===== config.mk =====
export PLATFORM = asap7
export DESIGN_NAME = regfile_dbg_ctrl
export DESIGN_NICKNAME = d
export VERILOG_FILES = /design/src/rtl/regfile_dbg_ctrl.sv
export SDC_FILE = /design/constraint.sdc
export NUM_CORES = 1
export LEC_CHECK = 0
export BUFFER_PORTS_ARGS = -buffer_cell BUFx2_ASAP7_75t_R
export CAP_MARGIN = 20
export CORE_MARGIN = 1.5
export CORE_UTILIZATION = 40
export CORNER = TC
export DETAILED_ROUTE_END_ITERATION = 16
export GPL_TIMING_DRIVEN = 0
export HOLD_SLACK_MARGIN = 15.0
export PLACE_DENSITY = 0.83
export SLEW_MARGIN = 30
export SYNTH_ARGS = -nofsm -noshare
export SYNTH_HDL_FRONTEND = slang
export SYNTH_SLANG_ARGS = --single-unit

===== constraint.sdc =====
# times in ps, capacitances in fF
create_clock -name clk -period 350 [get_ports clk]
set_clock_uncertainty 15 [all_clocks]
set_input_delay 70 -clock clk [delete_from_list [all_inputs] [get_ports clk]]
set_output_delay 70 -clock clk [all_outputs]
set_load 5 [all_outputs]

===== src/rtl/regfile_dbg_ctrl.sv =====
// Register-file write arbiter (core writeback over debug writes) and a debug
// dump engine that streams registers FIRST_REG..LAST_REG as valid/ready beats.
module regfile_dbg_ctrl #(
  parameter int unsigned FIRST_REG = 0,
  parameter int unsigned LAST_REG  = 31
) (
  input  logic        clk,
  input  logic        rst,
  input  logic        core_we_i,
  input  logic [4:0]  core_rd_i,
  input  logic [31:0] core_wd_i,
  input  logic        dbg_wr_req_i,
  input  logic [4:0]  dbg_wr_addr_i,
  input  logic [31:0] dbg_wr_data_i,
  output logic        dbg_wr_ack_o,
  input  logic        dump_start_i,
  output logic        dump_busy_o,
  output logic        dump_valid_o,
  input  logic        dump_ready_i,
  output logic [4:0]  dump_addr_o,
  output logic [31:0] dump_data_o,
  output logic        dump_done_o,
  output logic        rf_we_o,
  output logic [4:0]  rf_rd_addr_o,
  output logic [31:0] rf_wd_o,
  output logic [4:0]  rf_dbg_addr_o,
  input  logic [31:0] rf_dbg_data_i
);

  localparam logic [4:0] FIRST_IDX = 5'(FIRST_REG);
  localparam logic [4:0] LAST_IDX  = 5'(LAST_REG);

  typedef enum logic [1:0] {
    IDLE = 2'd0,
    READ = 2'd1,
    SEND = 2'd2,
    DONE = 2'd3
  } state_t;

  state_t      state_q, state_d;
  logic [4:0]  ptr_q, ptr_d;
  logic        valid_q, valid_d;
  logic [4:0]  addr_q, addr_d;
  logic [31:0] data_q, data_d;
  logic [31:0] capture;

  // Core writeback always wins; a debug write is acked only when the core is quiet.
  always_comb begin
    rf_we_o      = 1'b0;
    rf_rd_addr_o = '0;
    rf_wd_o      = '0;
    dbg_wr_ack_o = 1'b0;
    if (core_we_i) begin
      rf_we_o      = 1'b1;
      rf_rd_addr_o = core_rd_i;
      rf_wd_o      = core_wd_i;
    end else if (dbg_wr_req_i) begin
      rf_we_o      = (dbg_wr_addr_i != 5'd0);
      rf_rd_addr_o = dbg_wr_addr_i;
      rf_wd_o      = dbg_wr_data_i;
      dbg_wr_ack_o = 1'b1;
    end
  end

  // A write landing on the register being read this cycle is forwarded, so the
  // beat shows the value the register holds after this edge.
  assign capture = (rf_we_o && (rf_rd_addr_o == ptr_q) && (ptr_q != 5'd0))
                 ? rf_wd_o : rf_dbg_data_i;

  // Dump handshake: a beat transfers on a rising edge where dump_valid_o and
  // dump_ready_i are both high; while valid is high without ready, addr and
  // data are held unchanged, and valid never drops before the transfer.
  always_comb begin
    state_d = state_q;
    ptr_d   = ptr_q;
    valid_d = valid_q;
    addr_d  = addr_q;
    data_d  = data_q;
    case (state_q)
      IDLE: begin
        if (dump_start_i) begin
          ptr_d   = FIRST_IDX;
          state_d = READ;
        end
      end
      READ: begin
        data_d  = capture;
        addr_d  = ptr_q;
        valid_d = 1'b1;
        state_d = SEND;
      end
      SEND: begin
        if (valid_q && dump_ready_i) begin
          valid_d = 1'b0;
          if (ptr_q == LAST_IDX) begin
            state_d = DONE;
          end else begin
            ptr_d   = ptr_q + 5'd1;
            state_d = READ;
          end
        end
      end
      DONE: begin
        state_d = IDLE;
      end
      default: begin
        state_d = IDLE;
      end
    endcase
  end

  always_ff @(posedge clk or posedge rst) begin
    if (rst) begin
      state_q <= IDLE;
      ptr_q   <= '0;
      valid_q <= 1'b0;
      addr_q  <= '0;
      data_q  <= '0;
    end else begin
      state_q <= state_d;
      ptr_q   <= ptr_d;
      valid_q <= valid_d;
      addr_q  <= addr_d;
      data_q  <= data_d;
    end
  end

  assign dump_busy_o   = (state_q != IDLE);
  assign dump_done_o   = (state_q == DONE);
  assign dump_valid_o  = valid_q;
  assign dump_addr_o   = addr_q;
  assign dump_data_o   = data_q;
  assign rf_dbg_addr_o = ptr_q;

endmodule


==> impl_results.md, run 1 <==
* Final WL at 1540 um
* Delay of the slowest critical-path stage at 41 ps
* Diodes inserted at 0
* Critical-path maximum fanout at 10
* CP arrival at 260 ps
* I/O Pins at 196
* Tmin final at 345 ps
* WHS Path Cells at 3
* Reg clk slew, reported paths at 29 ps
* GP Congestion at 0.549
* Clock network power share at 0.104
* Routed wl M3 at 696 um
* Outcome: complete, no violations
* Int Pwr at 0.517 mW
* Post-DR wirelength/cell at 2.24 um
* Area occupied by multi-input gates at 24.1 um2
* Vias in the first global route at 4473
* # DRC at 0
* Overall die width at 13.9 um
* Leading area contributor after synthesis: DFFASRHQNx1
* CP Launch Type: input pin
* Sequential fraction of the synthesis area at 0.360
* Layout cell share with drive strength beyond 1 at 0.446
* Final-report hold violation count at 0
* CP Capture Type: output port
* Crit path cell chain: BUFx2, INVx1, AND2x2, BUFx3, AOI22x1, INVx1, BUFx2
* Clock Tree Root: BUFx4
* # rows at 39
* FF+latch count, synth at 45
* Required @ worst endpoint at 265 ps
* Register area at 17.1 um2
* WHS Endpoint: dump_data_o[3]
* Setup CP Type: in -> out
* Fraction of the cycle the final worst path needs at 0.986
* DIE HEIGHT at 13.9 um
* Initial DRT Pass Iterations at 4
* H-tree levels at 2
* Post-synth cell types at 26
* Yosys warning count at 1
* Critical path's top delay family: buffers and inverters
* Via density at 6.62
* M4 Wirelength at 194 um
* Final nets at 719
* RR Endpoint: dump_data_o[24]
* Clk Latency, worst-skew pair at 58 ps
* Synthesis-to-layout area growth at 42.2%
* Total global-route track usage at 0.0939
* Worst vdd ir at 4.76 mV
* Avg Cell Area, Syn at 0.133 um2
* F_max at 2900 MHz
* Sequential power share at 0.302
* Mapped cell area at 47.4 um2
* Final setup fails at 0
* Grt total ovfl at 0
* Via count at 4542
* Global-route wire length before repair at 2370 um
* Port Buf Inserts at 195
* CTS tree: built
* Reg2Reg Depth at 7
* Initial core utilization at 0.415
* Max cap viols at 0
* Final Max Slew Viols at 0
* Critical-path top delay cell: AND2x2
* Core area at 114 um2
* Finished Core Util at 0.590
* Largest net degree at the start of global routing at 19
* DP HPWL at 1270 um
* M2 WL at 537 um
* RSZ-0062 raised after global routing: true
* Max transition margin at 0.751
* Top cells by area, synth: DFFASRHQNx1 (36%), AOI221x1 (14%), AOI22x1 (10%)
* DIE AREA at 193 um2
* Hold Crit Class: in -> reg
* Reg2reg start: rf_dbg_addr_o[0]
* CP bufs+invs at 5
* Leak at 47.3 nW
* DR iter-0 viols at 94
* Sw frac at 0.478
* Clk sinks at 45
* Min-delay src: rf_dbg_data_i[3]
* Antenna-violating nets left at 0
* R2R Setup Slk at 32 ps
* Share of the synthesized area in the top cell type at 0.360
* Switch Pwr at 0.474 mW
* Filler instances at 602
* Sum of negative setup slack at 0 ps
* PwrDens at 14700 nW/um2
* Max clock buf depth at 2
* Logic pwr share at 0.594
* Syn Inst Count at 357
* Slew at the pin closest to its max-slew limit at 79.6 ps
* Num CTS Buffers at 5
[cell type report]
cell class,count,area share
plain buffers,31,0.0393
clock buffers,7,0.0136
clock inverters,1,0.00130
inverters,82,0.0534
multi-input cells,198,0.358
flip-flops and latches,45,0.253
well taps,78,0.0337
tie cells,45,0.0292
repair buffers,199,0.219
[power by group through the flow]
stage | Clock (mW) | Sequential (mW) | Combinational [mW]
after floorplan | 0 | 0.296 | 0.428
after global placement | 0 | 0.302 | 0.580
after detailed placement | 0 | 0.303 | 0.588
after global routing | 0.109 | 0.303 | 0.615
after CTS | 0.104 | 0.299 | 0.591
final | 0.103 | 0.299 | 0.589
[cell usage in the layout (no fill, tap or decap), drive strengths merged, types with 2 or more instances in the layout]
cell type  instances
AO21              12
AND4              36
NAND2              4
AND3               3
DFFASRHQN         45
AOI22             33
INV               83
OR3                9
OR4                2
XNOR2              4
AND2              16
AOI221            32
BUF              237
TIEHI             45
NOR2              34
OA21               8
[cell families after synthesis]
family | after synthesis | synth area share
buffers and inverters | 113 | 0.131
and+or+nand+nor | 106 | 0.209
AOI/OAI and AO/OA | 88 | 0.286
DFF | 45 | 0.360
xor gates and xnor gates | 4 | 0.0135
other | 1 | 0.000922
[registers in the layout, indices dropped and copies added, names as in the netlist]
signal         cells
dump_addr_o        5
dump_data_o       32
dump_valid_o       1
rf_dbg_addr_o      5
state_q            2
[stage by stage]
step | total power [mW] | instances | cell area (um2) | hold slack (ps) | setup WS, ps
detailed placement | 0.891 | 676 | 66.3 | 49.6 | -23.6
floorplan | 0.724 | 401 | 49.4 | 44.7 | 16.2
global route | 1.03 | 686 | 67.4 | 17.1 | -2.70
finish | 0.991 | 686 | 67.4 | 19.4 | 5.02
CTS | 0.994 | 686 | 67.4 | 19.2 | -3.06
global placement | 0.882 | 674 | 65.9 | 48.1 | -22.8
[cells in the mapped netlist]
cell         instances
OR5x1                1
BUFx6f               4
AO32x1               1
AOI21x1              1
NOR2x1              34
BUFx2               23
AOI22x1             33
OR3x1                9
OAI21x1              1
AND4x2               1
AOI221x1            32
OR2x2                1
DFFASRHQNx1         45
XNOR2x2              4
OA21x2               8
BUFx3                4
TIEHIx1              1
AND3x1               3
OR4x1                2
AND4x1              35
INVx1               82
AO21x1              11
NAND2x2              1
AND2x2              16
AO21x2               1
NAND2x1              3
[worst max-delay path by stage]
| stage | depth (start not counted) | end | start |
|---|---|---|---|
| after floorplan | 9 | dump_data_o[10] | core_we_i |
| after global placement | 10 | dump_data_o[6] | core_we_i |
| after detailed placement | 10 | dump_data_o[22] | core_we_i |
| after CTS | 7 | rf_wd_o[30] | core_we_i |
| after global routing | 7 | rf_wd_o[18] | core_we_i |
| final | 7 | rf_wd_o[12] | core_we_i |
[worst reg2reg max path: stages (launching register included)]
cell and delay (ps):
DFFASRHQNx1 58, BUFx2 29, INVx1 25, XNOR2x2 34, AND4x2 50, BUFx2 43
AND4x1 40, AOI221x1 16
[per-layer routing]
metal,up-vias,part of all wire,global-route usage
M7,-,0,0
M6,0,0,0
M5,2,0.071,0.0384
M4,104,0.13,0.0461
M3,343,0.45,0.181
M2,2404,0.35,0.196
M1,1689,-,-
[repair_timing]
item                                    CTS  global route
setup buffers                             0             0
hold buffers                              2             0
resized for setup                         1             2
endpoints found under the hold margin    15             0
endpoints found under the setup margin   29            27
No activity file was read; power rests on OpenSTA's default activity.
==> run 2, diff against run 1 <==
- SETUP_SLACK_MARGIN: not set -> 30.0
==> impl_results.md, run 2 (synthesis results as in run 1) <==
* Outcome: complete, no violations
* DP HPWL at 1250 um (-1.8%)
* Worst vdd ir at 6.32 mV (+33%)
* Critical path's top delay family: buffers and inverters
* CP bufs+invs at 5 (unchanged)
* # rows at 39 (unchanged)
* Initial DRT Pass Iterations at 3 (-1)
* CP arrival at 226 ps (-34 ps)
* Port Buf Inserts at 195 (unchanged)
* Hold Crit Class: in -> reg
* Clk sinks at 45 (unchanged)
* Slew at the pin closest to its max-slew limit at 63.5 ps (-16.1 ps)
* Final nets at 722 (+0.42%)
* F_max at 3220 MHz (+11%)
* Max clock buf depth at 2 (unchanged)
* Via count at 4521 (-0.46%)
* Delay of the slowest critical-path stage at 28 ps (-14 ps)
* Final-report hold violation count at 0 (unchanged)
* Largest net degree at the start of global routing at 20 (+1)
* # DRC at 0 (unchanged)
* Cell Area, Placed at 66.7 um2 (+0.73%)
* DIE HEIGHT at 13.9 um (unchanged)
* Placed cells at 676 (unchanged)
* Max reg flops at 32 (unchanged)
* Final setup fails at 0 (unchanged)
* Final Max Slew Viols at 0 (unchanged)
* Critical-path top delay cell: BUFx2
* CTS tree: built
* Leak at 49.4 nW (+4.5%)
* DR iter-0 viols at 69 (-27%)
* GP Congestion at 0.548 (-0.27%)
* Filler instances at 603 (+0.17%)
* Via density at 6.57 (-0.75%)
* Core area at 114 um2 (unchanged)
* Num CTS Buffers at 5 (unchanged)
* Final worst slack at 39.4 ps (+34.4 ps)
* Fraction of the cycle the final worst path needs at 0.887 (-0.0983)
* Crit path cell chain: BUFx2, INVx3, AND2x4, BUFx6f, AOI22x1, INVx1, BUFx2
* Clock Tree Root: BUFx4
* Overall die width at 13.9 um (unchanged)
* Max transition margin at 0.801 (+0.0504)
* Global-route wire length before repair at 2360 um (-0.46%)
* Grt total ovfl at 0 (unchanged)
* Antenna-violating nets left at 0 (unchanged)
* Area occupied by multi-input gates at 24.3 um2 (+0.54%)
* Reg clk slew, reported paths at 26 ps (-3 ps)
* Clk Latency, worst-skew pair at 58 ps (about the same)
* Most frequent cells in the layout: BUFx2 (212), INVx1 (80), DFFASRHQNx1 (45), TIEHIx1 (45), AND4x1 (35)
* Required @ worst endpoint at 265 ps (about the same)
* H-tree levels at 2 (unchanged)
* CP Launch Type: input pin
* Non-filler instance count after layout at 688 (+0.29%)
* I/O Pins at 196 (unchanged)
* Diodes inserted at 0 (unchanged)
* Max cap viols at 0 (unchanged)
* Initial core utilization at 0.415 (unchanged)
* PwrDens at 14300 nW/um2 (-2.5%)
* Setup CP Type: in -> out
* CP Capture Type: output port
* Commonest non-fill, non-tap cell in the layout: BUFx2
* Critical path's most frequent cell: BUFx2
* RSZ-0062 raised after global routing: false
* Vias in the first global route at 4401 (-1.6%)
* DIE AREA at 193 um2 (unchanged)
* Post-DR wirelength/cell at 2.23 um (-0.55%)
* Dpl ws at -25.0 ps (-1.44 ps)
* Layout cell share with drive strength beyond 1 at 0.451 (+0.00510)
* Final WL at 1540 um (-0.26%)
* Register area at 17.1 um2 (unchanged)
* Critical-path maximum fanout at 10 (unchanged)
* Finished Cell Area at 68.4 um2 (+1.3%)
* Total global-route track usage at 0.0937 (-0.000245)
* Tmin final at 311 ps (-34.4 ps)
* Hold WS at 19.3 ps (-0.134 ps)
* Synthesis-to-layout area growth at 44.1%
run 2: final cells by class:
class | instances | area share
Multi-Input combinational cell | 198 | 0.355
Sequential cell | 45 | 0.250
Timing Repair Buffer | 202 | 0.222
Inverter | 82 | 0.0531
Buffer | 31 | 0.0469
Tap cell | 78 | 0.0333
Tie cell | 45 | 0.0288
Clock buffer | 7 | 0.0111
run 2: timing repair:
action,4_1_cts,5_1_grt
resized for setup,9,9
endpoints found under the hold margin,10,0
pin swaps,0,2
hold buffers,2,0
setup buffers,0,3
endpoints found under the setup margin,30,38
run 2: report_power, final:
group / internal (mW) / switching (mW)
combinational: 0.219 / 0.375
clock: 0.0384 / 0.0475
sequential: 0.253 / 0.0459
run 2: final timing paths:
check | slack (ps) | cells after the start | start | to
min | 19 | 3 | rf_dbg_data_i[26] | dump_data_o[26]
max | 39 | 7 | core_we_i | rf_wd_o[18]
max reg2reg | 43 | 7 | rf_dbg_addr_o[0] | dump_data_o[12]
max in group asynchronous | 234 | 4 | rst | dump_data_o[22]
min in group asynchronous | 21 | 3 | rst | dump_data_o[8]
min reg2reg | 49 | 1 | dump_valid_o | dump_valid_o
run 2: tightest hold or removal path, stage by stage:
cell      delay, ps
BUFx2            15
NOR2x1           10
AOI221x1         14
run 2: layer usage:
layer	vias to the layer above	global-route usage	wire length, um	share of wire
M7	-	0	0	0
M3	372	0.179	687	0.45
M4	96	0.0447	202	0.13
M1	1694	-	-	-
M5	0	0.0367	99	0.064
M2	2359	0.201	545	0.36
M6	0	0	0	0
run 2: stage by stage:
stage | utilization | total power [mW] | TNS [ps]
3_3_place_gp | 0.579 | 0.883 | -790
3_5_place_dp | 0.584 | 0.892 | -925
4_1_cts | 0.594 | 0.979 | 0
5_1_grt | 0.598 | 1.01 | 0
2_1_floorplan | - | 0.725 | 0
6_report | 0.598 | 0.979 | 0
